### config.mk
export PLATFORM = ihp-sg13g2
export DESIGN_NAME = dmem_arb
export DESIGN_NICKNAME = d
export VERILOG_FILES = /design/src/rtl/dmem_arb.sv
export SDC_FILE = /design/constraint.sdc
export NUM_CORES = 1
export LEC_CHECK = 0
export ABC_CLOCK_PERIOD_IN_PS = 2560
export BUFFER_PORTS_ARGS = -buffer_cell sg13g2_buf_4
export CAP_MARGIN = 30
export CORE_MARGIN = 30
export CORE_UTILIZATION = 44
export CTS_CLUSTER_SIZE = 4
export DETAILED_ROUTE_END_ITERATION = 6
export GPL_TIMING_DRIVEN = 1
export PLACE_DENSITY = 0.91
export REMOVE_ABC_BUFFERS = 1
export SLEW_MARGIN = 20
export SYNTH_ARGS = -nofsm -noshare
export SYNTH_HDL_FRONTEND = slang
export SYNTH_SLANG_ARGS = --single-unit
### constraint.sdc
create_clock -name clk -period 2.56 [get_ports clk]
set_input_delay 0 -clock clk [delete_from_list [all_inputs] [get_ports clk]]
set_output_delay 0 -clock clk [all_outputs]
set_load 0.03 [all_outputs]
### src/rtl/dmem_arb.sv
// dmem_arb: two-requester data-memory arbiter in front of a single-port SRAM.
//
// Requesters m0/m1 present req/wr/size/addr/wdata; the arbiter grants at most one per
// cycle (combinational gnt, alternating priority pointer), issues the access to the SRAM in
// the grant cycle, and returns a one-cycle rvalid/rdata/err response to the owner exactly
// one cycle later. A new access can be issued in the same cycle a response is returned.
//
// Parameters:
//   RESET_PRIO - requester preferred on the first contended cycle after reset (0=m0, 1=m1)
// Optional feature:
//   DMEM_ARB_ADDR_ERR_EN - when defined, misaligned half/word accesses are granted but not
//                          sent to the SRAM, and their response carries err=1, rdata=0.
// Ports:
//   clk, reset                 - clock, synchronous active-high reset
//   mX_req/wr/size/addr/wdata  - requester X access inputs
//   mX_gnt                     - requester X accepted this cycle
//   mX_rvalid/rdata/err        - requester X response (one cycle after its grant)
//   data_sram_en/wen/addr/wdata - SRAM access strobe, byte enables, word address, store data
//   data_sram_rdata            - SRAM read data, valid one cycle after a read strobe
module dmem_arb #(
   parameter int unsigned RESET_PRIO = 0
) (
   input  logic        clk,
   input  logic        reset,
   input  logic        m0_req,
   input  logic        m0_wr,
   input  logic [1:0]  m0_size,
   input  logic [31:0] m0_addr,
   input  logic [31:0] m0_wdata,
   output logic        m0_gnt,
   output logic        m0_rvalid,
   output logic [31:0] m0_rdata,
   output logic        m0_err,
   input  logic        m1_req,
   input  logic        m1_wr,
   input  logic [1:0]  m1_size,
   input  logic [31:0] m1_addr,
   input  logic [31:0] m1_wdata,
   output logic        m1_gnt,
   output logic        m1_rvalid,
   output logic [31:0] m1_rdata,
   output logic        m1_err,
   output logic        data_sram_en,
   output logic [3:0]  data_sram_wen,
   output logic [31:0] data_sram_addr,
   output logic [31:0] data_sram_wdata,
   input  logic [31:0] data_sram_rdata
);

   typedef enum logic [0:0] {StIdle, StBusy} state_e;

   state_e state_q, state_d;
   logic   prio_q, prio_d;    // preferred requester on contention (0=m0, 1=m1)
   logic   owner_q, owner_d;  // requester owed the pending response
   logic   wr_q, wr_d;
   logic   err_q, err_d;

   logic        sel;
   logic        sel_wr;
   logic [1:0]  sel_size;
   logic [31:0] sel_addr;
   logic [31:0] sel_wdata;
   logic [1:0]  off;
   logic [31:0] rsp_data;
`ifdef DMEM_ARB_ADDR_ERR_EN
   logic        mis;
`endif

   always_comb begin
      state_d         = StIdle;
      prio_d          = prio_q;
      owner_d         = owner_q;
      wr_d            = wr_q;
      err_d           = 1'b0;
      m0_gnt          = 1'b0;
      m1_gnt          = 1'b0;
      m0_rvalid       = 1'b0;
      m1_rvalid       = 1'b0;
      m0_rdata        = 32'h0;
      m1_rdata        = 32'h0;
      m0_err          = 1'b0;
      m1_err          = 1'b0;
      data_sram_en    = 1'b0;
      data_sram_wen   = 4'b0000;
      data_sram_addr  = 32'h0;
      data_sram_wdata = 32'h0;
      sel             = 1'b0;
      sel_wr          = 1'b0;
      sel_size        = 2'b00;
      sel_addr        = 32'h0;
      sel_wdata       = 32'h0;
      off             = 2'b00;
      rsp_data        = 32'h0;
`ifdef DMEM_ARB_ADDR_ERR_EN
      mis             = 1'b0;
`endif

      // Everything is suppressed while reset is high, including a response still owed.
      if (!reset) begin
         if (state_q == StBusy) begin
            rsp_data = (!wr_q && !err_q) ? data_sram_rdata : 32'h0;
            if (owner_q) begin
               m1_rvalid = 1'b1;
               m1_rdata  = rsp_data;
               m1_err    = err_q;
            end else begin
               m0_rvalid = 1'b1;
               m0_rdata  = rsp_data;
               m0_err    = err_q;
            end
         end

         if (m0_req || m1_req) begin
            sel       = (m0_req && m1_req) ? prio_q : m1_req;
            m0_gnt    = ~sel;
            m1_gnt    = sel;
            prio_d    = ~sel;
            owner_d   = sel;
            state_d   = StBusy;
            sel_wr    = sel ? m1_wr    : m0_wr;
            sel_size  = sel ? m1_size  : m0_size;
            sel_addr  = sel ? m1_addr  : m0_addr;
            sel_wdata = sel ? m1_wdata : m0_wdata;
            wr_d      = sel_wr;
            off       = sel_addr[1:0];

            data_sram_en   = 1'b1;
            data_sram_addr = {sel_addr[31:2], 2'b00};
            if (sel_wr) begin
               case (sel_size)
                  2'b01: begin
                     data_sram_wen   = 4'b0001 << off;
                     data_sram_wdata = sel_wdata << {off, 3'b000};
                  end
                  2'b10: begin
                     data_sram_wen   = 4'b0011 << off;
                     data_sram_wdata = sel_wdata << {off, 3'b000};
                  end
                  // 2'b00 is illegal and handled as a word.
                  default: begin
                     data_sram_wen   = 4'b1111;
                     data_sram_wdata = sel_wdata;
                  end
               endcase
            end

`ifdef DMEM_ARB_ADDR_ERR_EN
            mis = ((sel_size == 2'b10) && off[0]) ||
                  ((sel_size[1] == sel_size[0]) && (off != 2'b00));
            if (mis) begin
               data_sram_en    = 1'b0;
               data_sram_wen   = 4'b0000;
               data_sram_wdata = 32'h0;
            end
            err_d = mis;
`endif
         end
      end
   end

   always_ff @(posedge clk) begin
      if (reset) begin
         state_q <= StIdle;
         prio_q  <= (RESET_PRIO != 0);
         owner_q <= 1'b0;
         wr_q    <= 1'b0;
         err_q   <= 1'b0;
      end else begin
         state_q <= state_d;
         prio_q  <= prio_d;
         owner_q <= owner_d;
         wr_q    <= wr_d;
         err_q   <= err_d;
      end
   end

endmodule

# --- After elaboration in Yosys (flattened, before gate mapping) ---
# Index checks and enable logic that the tools add are counted.
totals:
  regBits: 4
  input_bits: 170
  output_inout_bits: 139
  elab_cells: 47
op_classes:
  eq_ne: 2
  shifts: 3
  muxes: 34
  bitwise: 1
  reduce_logical: 3
ops:
  columns: ["op", "count"]
  rows:
  - ["$mux 32", 15]
  - ["$shl 32x5->32", 1]
  - ["$mux 1", 14]
  - ["$mux 4", 3]
  - ["$pmux 4 s2", 1]
  - ["$shl 1x2->4 const A", 1]
  - ["$shl 2x2->4 const A", 1]
  - ["$eq 2x1->1 const B", 1]
  - ["$eq 2x2->1 const B", 1]
  - ["$mux 2", 1]
  - ["$reduce_or 2->1", 1]
  - ["$logic_and 1x1->1", 1]
  - ["$logic_or 1x1->1", 1]
  - ["$not 1->1", 1]

# --- Logic depth before layout (Yosys ltp) ---
# Gate-level depths: netlist (run 1).
depth:
  word_depth: 9
  mapped_depth: 9
  depth_no_buf: 5

# --- Worst setup path before layout (run 1) ---
# OpenSTA, ideal clock, no wires.
synth_timing:
  path_kind: "register -> output"
  from: "reg prio_q"
  to: "out data_sram_wdata[23]"
  t_arrival_ps: 1115
  t_required_ps: 2560
  slack_ps: 1445
  stages_incl_launch_ff: 9
  n_path_buf: 3
  cell_sequence: "dfrbpq_1 nand2b_1 nand2_1 buf_2 mux2_1 buf_4 buf_8 or3_1 a21oi_1"
synth_between:
  elab_chain_cells: 8
  word_cells_on_any_way: 13
  classes_between: "2 x eq/ne; 1 x shift; 9 x mux; 1 x reduce/logical"
synth_rtl:
  columns: ["item", "line", "text"]
  rows:
  - ["start: declaration", "53", "logic prio_q, prio_d;"]
  - ["start signal: assignment", "164", "prio_q <= (RESET_PRIO != 0);"]
  - ["start signal: assignment", "170", "prio_q <= prio_d;"]
  - ["$mux 1 *", "114", "sel = (m0_req && m1_req) ? prio_q : m1_req;"]
  - ["parallel branches: the longest is 4 deep, another holds $mux 32", null, null]
  - ["$mux 32 *", "129", "if (sel_wr) begin"]
  - ["$mux 32 *", "113", "if (m0_req || m1_req) begin"]
  - ["$mux 32 *", "99", "if (!reset) begin"]
  - ["end: declaration", "46", "output logic [31:0] data_sram_wdata,"]
# Every way passes the cells marked *.

# --- Worst setup path after layout (run 1) ---
layout_timing:
  from: "reg prio_q"
  to: "out data_sram_addr[23]"
layout_between:
  elab_chain_cells: 4
layout_rtl:
  columns: ["item", "line", "text"]
  rows:
  - ["$mux 1", "114", null]
  - ["$mux 32", "122", "sel_addr = sel ? m1_addr : m0_addr;"]
  - ["$mux 32", "113", null]
  - ["$mux 32", "99", null]
  - ["end: declaration", "45", "output logic [31:0] data_sram_addr,"]
# No other way between the ends.

==> results of run 1 <==
==> flip-flops by register name, summed over array words and instances (netlist names) <==
name	cells
wr_q	1
prio_q	1
state_q	1
owner_q	1
==> how the worst max path moves through the flow <==
| stage | to | slack, ns | depth (start not counted) |
|---|---|---|---|
| finish | data_sram_addr[23] | 0.75 | 10 |
| global route | data_sram_addr[29] | 0.55 | 10 |
| CTS | data_sram_addr[23] | 0.76 | 10 |
| detailed placement | data_sram_addr[23] | 0.96 | 10 |
| global placement | data_sram_addr[12] | 1.07 | 10 |
| floorplan | data_sram_wdata[24] | -0.15 | 5 |
==> logic make-up (layout without fill, tap and decap cells) <==
kind of cell,Yosys count,count (layout),share of synthesized area
AND/OR/NAND/NOR,276,276,0.456
buffers and inverters,74,377,0.121
AO/OA/AOI/OAI,147,147,0.310
flip-flops,4,4,0.0397
XOR/XNOR,3,3,0.00882
other,2,8,0.00294
multiplexers,16,16,0.0628
==> stage by stage <==
step	util	area, sq um	setup TNS (ns)	hold slack (ns)	instances
2_1_floorplan	-	4460	-2.10	0.0527	467
3_3_place_gp	0.861	9280	0	0.162	827
3_5_place_dp	0.861	9280	0	0.168	827
4_1_cts	0.866	9340	0	0.0627	831
5_1_grt	0.866	9340	0	0.0792	831
6_report	0.866	9340	0	0.0713	831
==> cell usage after synthesis <==
master / instances / share of area
tielo: 1 / 0.0015
o21ai_1: 20 / 0.037
nand2b_1: 37 / 0.068
buf_8: 2 / 0.0096
nand3_1: 2 / 0.0037
nand3b_1: 1 / 0.0026
and2_1: 13 / 0.024
nor2_1: 80 / 0.12
buf_2: 19 / 0.035
tiehi: 1 / 0.0015
a21oi_1: 75 / 0.14
a21o_1: 2 / 0.0051
nand4_1: 1 / 0.0022
inv_1: 13 / 0.014
dfrbpq_1: 4 / 0.040
or3_1: 14 / 0.036
buf_4: 2 / 0.0059
nor3_1: 21 / 0.039
xnor2_1: 1 / 0.0029
xor2_1: 2 / 0.0059
a22oi_1: 23 / 0.051
nand2_1: 94 / 0.14
nor2_2: 2 / 0.0044
nand2_2: 1 / 0.0022
buf_1: 38 / 0.056
nor2b_1: 7 / 0.013
mux2_1: 15 / 0.055
mux4_1: 1 / 0.0077
or2_1: 3 / 0.0055
a221oi_1: 27 / 0.079
==> layer usage <==
| metal | global-route usage | wire length [um] | vias to the layer above |
|---|---|---|---|
| Metal1 | - | - | 2399 |
| Metal2 | 0.303 | 12600 | 2325 |
| Metal3 | 0.249 | 15000 | 324 |
| Metal5 | 0 | 135 | - |
| Metal4 | 0.00541 | 1830 | 25 |
==> power by group through the flow <==
stage / registers [mW] / logic, mW / clock network, mW
2_1_floorplan: 0.0939 / 0.296 / 0
3_3_place_gp: 0.0923 / 0.628 / 0
3_5_place_dp: 0.0927 / 0.643 / 0
4_1_cts: 0.0920 / 0.647 / 0.0631
5_1_grt: 0.0925 / 0.697 / 0.0671
6_report: 0.0922 / 0.657 / 0.0630
==> layout by cell type (no fill, tap or decap), types with 7 or more instances in the layout <==
| master | netlist | layout |
|---|---|---|
| buf_4 | 2 | 307 |
| nand2_1 | 94 | 94 |
| nor2_1 | 80 | 80 |
| a21oi_1 | 75 | 75 |
| buf_1 | 38 | 56 |
| nand2b_1 | 37 | 37 |
| a221oi_1 | 27 | 27 |
| a22oi_1 | 23 | 23 |
| nor3_1 | 21 | 21 |
| o21ai_1 | 20 | 20 |
| mux2_1 | 15 | 15 |
| or3_1 | 14 | 14 |
| inv_1 | 13 | 13 |
| and2_1 | 13 | 13 |
| nor2b_1 | 7 | 7 |
==> what timing repair did <==
| item | CTS | global route |
|---|---|---|
| endpoints found under the setup margin | 0 | 0 |
| endpoints found under the hold margin | 1 | 0 |
| hold buffers | 1 | 0 |
==> area by class of cell <==
| class | count | area share |
|---|---|---|
| Timing Repair Buffer | 361 | 0.518 |
| Multi-Input combinational cell | 442 | 0.443 |
| Clock buffer | 3 | 0.00466 |
| Tie cell | 8 | 0.00622 |
| Inverter | 13 | 0.00758 |
| Sequential cell | 4 | 0.0210 |
==> worst reg2reg max path, delay by kind of cell (launching register included) <==
kind	cells	stage delay [ns]
flops	1	0.21
simple gates	2	0.26
compound gates	1	0.10
buf+inv	2	0.41
==> impl_metrics.ini, run 1 <==
[run_status]
status = complete, no violations

[die]
start_util = 0.458
coreArea_sq_um = 10800
die_w_um = 166
dieArea_sq_um = 27500
row_count = 27
n_tap_cell = 0
ios = 309
die_y_um = 166

[setup_path]
r2r_slack_ns = 1.46
r2r_cells = 5
critPathBufInv = 6
path_common_cell = buf_1
cp_max_fo = 8
endpoint_kind = output pin
startpoint_type = flip-flop
worstSetupStartpoint = prio_q$_SDFFE_PP0P_
r2r-start = prio_q$_SDFFE_PP0P_
cp_top_family = buffers and inverters
crit_arrival_ns = 1.81
worst-setup-path-type = flip-flop to output pin
slowest_delay_ns = 0.21
path_cells = nand2b_1 -> nand2_1 -> buf_1 -> buf_1 -> buf_1 -> buf_1 -> buf_1 -> nand2_1 -> a21oi_1 -> buf_4
required_ns = 2.56
timing.rr.end = owner_q$_SDFFE_PP0P_
crit_path_top_delay_cell = dfrbpq_1

[logic_synthesis]
syn_inst = 522
syn_area_per_cell_sq_um = 9.46
ys_types = 30
syn-cell-area_sq_um = 4940
synth-seq-area-share = 0.0397
ys_warn_count = 1
ys_seq_elements = 4

[sta]
slew_headroom = 0.798
drv_fanout = 0
setup_viol = 0
finalCritPeriodShare = 0.708
rsz0062_at_grt = no
hold_viol_final = 0
fin_ws_ns = 0.747
tightest_slew_ns = 0.505
drv_slew = 0
fin_crit_ns = 1.81
clock_skew_ns = 0.00183
fmax_ghz = 0.552

[place]
place_ws_ns = 0.956
io_buffers = 304
gp_congestion = 0.693
dpl.hpwl_mm = 26.5

[power_and_ir_drop]
peakVddDrop_mv = 1.89
p_sw_frac = 0.456
intPower_mw = 0.441
p_leak_nw = 201
p_sw_mw = 0.371
pwr-share-seq = 0.114
power_mw = 0.812
comb_power_share = 0.809
clockPowerShare = 0.078
power_density_nw_per_um2 = 87.0

[cells_and_area]
n_fill_cell = 412
antenna_cells = 0
areaGrowthSynthToFinish_pct = 89.1
drive_gt1_frac = 0.373
seqCellArea_sq_um = 196
multi_input_area_sq_um = 4130
final_nets = 1003

[clock_tree]
clkLatencyLatePin_ns = 0.16
htreeDepth = 1
numCtsBuffers = 3
cts_resized = 0
clk_pin_slew_ns = 0.03
cts_buffer_depth = 2
clock_sinks = 4
clockRootBuffer = buf_4
cts_tree = done
post-cts-setup-buffers = 0

[worst_hold_path]
min-delay-start = m0_req
hold_depth = 3
holdPathEnd = prio_q$_SDFFE_PP0P_
min_path_type = input port to flip-flop

[global_routing]
antenna_found_initial = 0
overflow = 0
grt_pass1_vias = 4906
grt_pass1_wl_mm = 41.9
grtUsageTotal = 0.138
grt_max_degree = 9

[routing]
drt_first_pass_iters = 5
drc = 0
routedWlPerCell_um = 35.6
ant_nets = 0
route.vias.total = 5073
wl_mm = 29.6
via_per_inst = 6.10
drt_iter0_markers = 560

[job]
drv_cap = 0
(Power assumes the default switching activity.)
==> run 2, diff against run 1 <==
ABC_CLOCK_PERIOD_IN_PS = 1900   (was 2560)
CORE_UTILIZATION = 41   (was 44)
PLACE_DENSITY = 0.85   (was 0.91)
clock period = 1.9 ns   (was 2.56 ns; I/O delays follow)
==> run 2 against run 1 <==
Sequential power is 33% higher. Via count is 2.1% lower. Core utilization is 6.0 points lower. Clock-buffer cell count stayed put. Clock power is 31% higher. Clock skew is 0.00059 ns lower. Power is 34% higher. Die area is 4.6% higher.
==> impl_metrics.ini, run 2 (same netlist as run 1, synthesis figures left out) <==
[run_status]
status = complete, no violations

[sta]
tightest_slew_ns = 0.435
setup_viol = 0
fin_crit_ns = 1.74
finalCritPeriodShare = 0.914
fmax_ghz = 0.576
rsz0062_at_grt = no
slew_headroom = 0.827
drv_slew = 0
setup_tns_ns = 0
hold_viol_final = 0
clock_skew_ns = 0.00124
drv_fanout = 0
fin_ws_ns = 0.163

[power_and_ir_drop]
pwr-share-seq = 0.114
comb_power_share = 0.810
p_sw_mw = 0.491
power_mw = 1.09
p_sw_frac = 0.452
peakVddDrop_mv = 1.86
power_density_nw_per_um2 = 116
clockPowerShare = 0.076
p_leak_nw = 234
intPower_mw = 0.594

[setup_path]
cp_max_fo = 8
crit_arrival_ns = 1.74
required_ns = 1.90
path_cells = nand2b_1 -> nand2_1 -> buf_1 -> buf_1 -> buf_1 -> nand2_1 -> a21oi_1 -> buf_4
path_common_cell = buf_1
slowest_delay_ns = 0.23
endpoint_kind = output pin
crit_path_top_delay_cell = nand2_1
startpoint_type = flip-flop
worst-setup-path-type = flip-flop to output pin

[routing]
routedWlPerCell_um = 34.9
ant_nets = 0
drt_first_pass_iters = 5
drt_iter0_markers = 408
wl_mm = 29.0
drc = 0
route.vias.total = 4966
via_per_inst = 5.97

[clock_tree]
cts_buffer_depth = 2
postCtsHoldBufs = 0
htreeDepth = 1
cts_resized = 0
clk_pin_slew_ns = 0.03
clock_sinks = 4
cts_tree = done
numCtsBuffers = 3
post-cts-setup-buffers = 0
clockRootBuffer = buf_4
clkLatencyLatePin_ns = 0.16

[die]
ios = 309
coreArea_sq_um = 11600
dieArea_sq_um = 28800
row_count = 28
n_tap_cell = 0
start_util = 0.426
die_w_um = 170
die_y_um = 170

[job]
drv_cap = 0

[cells_and_area]
final_cells = 832
final_nets = 1004
areaGrowthSynthToFinish_pct = 89.0
utilization = 0.806
final_cell_mix = 307 x buf_4, 94 x nand2_1, 80 x nor2_1
drive_gt1_frac = 0.373
antenna_cells = 0
layout_commonest_cell = buf_4

[global_routing]
grt_pass1_vias = 4779
grt_pass1_wl_mm = 40.5
grt_max_degree = 9
overflow = 0
antenna_found_initial = 0
grtUsageTotal = 0.130

[place]
dpl.hpwl_mm = 26.5
post-place-cells = 829
place_ws_ns = 0.390
io_buffers = 304
gp_congestion = 0.685

[worst_hold_path]
min_path_type = input port to flip-flop
-- run 2: cell count changes in the layout (fill, tap and decap cells not counted) --
| cell | previous run | this run |
|---|---|---|
| buf_1 | 56 | 58 |
| dlygate4sd3_1 | 1 | 0 |
-- run 2: critical path: cells and delay by family, from the launching register on --
kind	cells	cell delay (ns)
AOI/OAI and AO/OA	1	0.09
buffers and inverters	4	0.76
DFF	1	0.21
and+or+nand+nor	3	0.52
-- run 2: final timing paths --
| kind | from | end | slack, ns | cells after the start |
|---|---|---|---|---|
| worst max register to register | prio_q$_SDFFE_PP0P_ | owner_q$_SDFFE_PP0P_ | 0.81 | 4 |
| worst max-delay path | prio_q$_SDFFE_PP0P_ | data_sram_addr[15] | 0.16 | 8 |
| worst min register to register | owner_q$_SDFFE_PP0P_ | owner_q$_SDFFE_PP0P_ | 0.31 | 2 |
| worst min-delay path | reset | owner_q$_SDFFE_PP0P_ | 0.0008 | 2 |
-- run 2: final cells by class --
class	count	area (sq um)
fill	550	2250
multi-input combinational	442	4130
timing repair buffer	362	4830
clock buffer	3	43.5
sequential	4	196
inverter	13	70.8
tie	8	58.1
-- run 2: layer usage --
layer / vias up / routed length (um) / GRT usage
Metal1: 2398 / - / -
Metal2: 2291 / 13100 / 0.292
Metal3: 271 / 14300 / 0.226
Metal4: 6 / 1590 / 0.00699
Metal5: - / 20 / 0
-- run 2: stage by stage --
| step | cell area (sq um) | hold WS [ns] |
|---|---|---|
| final | 9340 | 0.000799 |
| after floorplan | 4460 | 0.0527 |
| after global routing | 9340 | 0.0101 |
| after detailed placement | 9290 | 0.163 |
| after CTS | 9340 | 0.000380 |
| after global placement | 9290 | 0.162 |
-- run 2: power by group through the flow --
| stage | sequential, mW | clock (mW) | combinational [mW] |
|---|---|---|---|
| floorplan | 0.127 | 0 | 0.399 |
| global placement | 0.124 | 0 | 0.847 |
| detailed placement | 0.124 | 0 | 0.865 |
| CTS | 0.124 | 0.0830 | 0.868 |
| global route | 0.124 | 0.0871 | 0.933 |
| finish | 0.123 | 0.0828 | 0.879 |
==> run 3, diff against run 2 <==
BUFFER_PORTS_ARGS = -buffer_cell sg13g2_buf_2   (was -buffer_cell sg13g2_buf_4)
==> run 3 against run 2 <==
Die area unchanged. Clock power shrank 0.8%. Routed wire length fell by 5.2%. Largest cell class is now multi-input gates.
==> impl_metrics.ini, run 3 (same netlist as run 1, synthesis figures left out) <==
[clock_tree]
cts_tree = done
postCtsHoldBufs = 0
cts_resized = 0
clockRootBuffer = buf_4
post-cts-setup-buffers = 0
clk_pin_slew_ns = 0.03
clkLatencyLatePin_ns = 0.16
htreeDepth = 1
clock_sinks = 4
numCtsBuffers = 3
cts_buffer_depth = 2

[die]
ios = 309
die_y_um = 170
coreArea_sq_um = 11600
start_util = 0.426
n_tap_cell = 0
dieArea_sq_um = 28800
die_w_um = 170
row_count = 28

[power_and_ir_drop]
intPower_mw = 0.473
comb_power_share = 0.785
power_density_nw_per_um2 = 125
p_sw_mw = 0.483
p_leak_nw = 294
peakVddDrop_mv = 2.53
p_sw_frac = 0.505
clockPowerShare = 0.086
power_mw = 0.956
pwr-share-seq = 0.129

[place]
gp_congestion = 0.686
dpl.hpwl_mm = 24.6
place_ws_ns = 0.373
io_buffers = 304

[routing]
via_per_inst = 5.95
drc = 0
drt_first_pass_iters = 5
ant_nets = 0
wl_mm = 27.5
route.vias.total = 4937
dr_wl_metal4_mm = 1.33
highest_layer = Metal4
routedWlPerCell_um = 33.1
dr_wl_metal3_mm = 13.6
drt_iter0_markers = 436
wl_metal2_mm = 12.6

[sta]
fmax_ghz = 0.582
finalCritPeriodShare = 0.904
tightest_slew_ns = 0.464
drv_fanout = 0
fin_ws_ns = 0.182
fin_hold_ws_ns = 0.0225
slew_headroom = 0.815
rsz0062_at_grt = no
clock_skew_ns = 0.00112
setup_viol = 0
setup_tns_ns = 0
hold_viol_final = 0
drv_slew = 0
fin_crit_ns = 1.72

[job]
drv_cap = 0

[cells_and_area]
drive_gt1_frac = 0.373
n_fill_cell = 646
final_cell_mix = 304 x buf_2, 94 x nand2_1, 80 x nor2_1
layout_commonest_cell = buf_2
antenna_cells = 0
utilization = 0.662
final_nets = 1002
areaGrowthSynthToFinish_pct = 55.2

[setup_path]
worst-setup-path-type = flip-flop to output pin
endpoint_kind = output pin
path_cells = nand2b_1 -> nand2_1 -> buf_1 -> buf_1 -> buf_1 -> nand2_1 -> a21oi_1 -> buf_2
cp_max_fo = 8
cp_top_family = buffers and inverters
path_common_cell = buf_1
crit_path_top_delay_cell = buf_1
slowest_delay_ns = 0.24
critPathBufInv = 4
crit_arrival_ns = 1.72
startpoint_type = flip-flop
required_ns = 1.90

[global_routing]
grt_pass1_wl_mm = 37.4
overflow = 0
grtUsageTotal = 0.119
grt_pass1_vias = 4760
antenna_found_initial = 0
grt_max_degree = 9

[worst_hold_path]
min_path_type = input port to flip-flop

[run_status]
status = complete, no violations
[run 3: cell types whose count changed in the layout (fill, tap and decap cells not counted), sizes merged]
| cell | change |
|---|---|
| buf | -2 |
[run 3: per-layer routing]
metal,vias to the layer above,global-route usage
Metal5,-,0
Metal4,0,0.00280
Metal3,278,0.205
Metal2,2268,0.274
Metal1,2391,-
[run 3: per-stage QoR]
stage / instance area (sq um) / instances
after floorplan: 4460 / 467
after global placement: 7620 / 827
after detailed placement: 7620 / 827
after CTS: 7670 / 830
after global routing: 7670 / 830
final: 7670 / 830
[run 3: cell type report]
| type | count | area [sq um] | area share |
|---|---|---|---|
| inverter | 13 | 70.8 | 0.00923 |
| clock buffer | 3 | 43.5 | 0.00568 |
| sequential | 4 | 196 | 0.0256 |
| multi-input combinational | 442 | 4130 | 0.539 |
| tie | 8 | 58.1 | 0.00757 |
| timing repair buffer | 360 | 3160 | 0.413 |
[run 3: final timing paths]
path	start	end	slack [ns]	depth (start not counted)
worst min register to register	owner_q$_SDFFE_PP0P_	owner_q$_SDFFE_PP0P_	0.32	2
worst max register to register	prio_q$_SDFFE_PP0P_	owner_q$_SDFFE_PP0P_	0.86	4
worst min-delay path	reset	owner_q$_SDFFE_PP0P_	0.02	2
worst max-delay path	prio_q$_SDFFE_PP0P_	data_sram_addr[2]	0.18	8
[run 3: worst register-to-register path: stages (launching register included)]
cell and delay [ns]:
dfrbpq_1 0.20, nand2b_1 0.20, nand2_1 0.17, buf_1 0.24, a21oi_1 0.10
[run 3: power groups by stage]
stage / Combinational, mW / Clock [mW] / Sequential (mW)
5_1_grt: 0.800 / 0.0874 / 0.124
3_5_place_dp: 0.734 / 0 / 0.125
2_1_floorplan: 0.399 / 0 / 0.127
6_report: 0.751 / 0.0821 / 0.124
3_3_place_gp: 0.713 / 0 / 0.124
4_1_cts: 0.736 / 0.0825 / 0.124
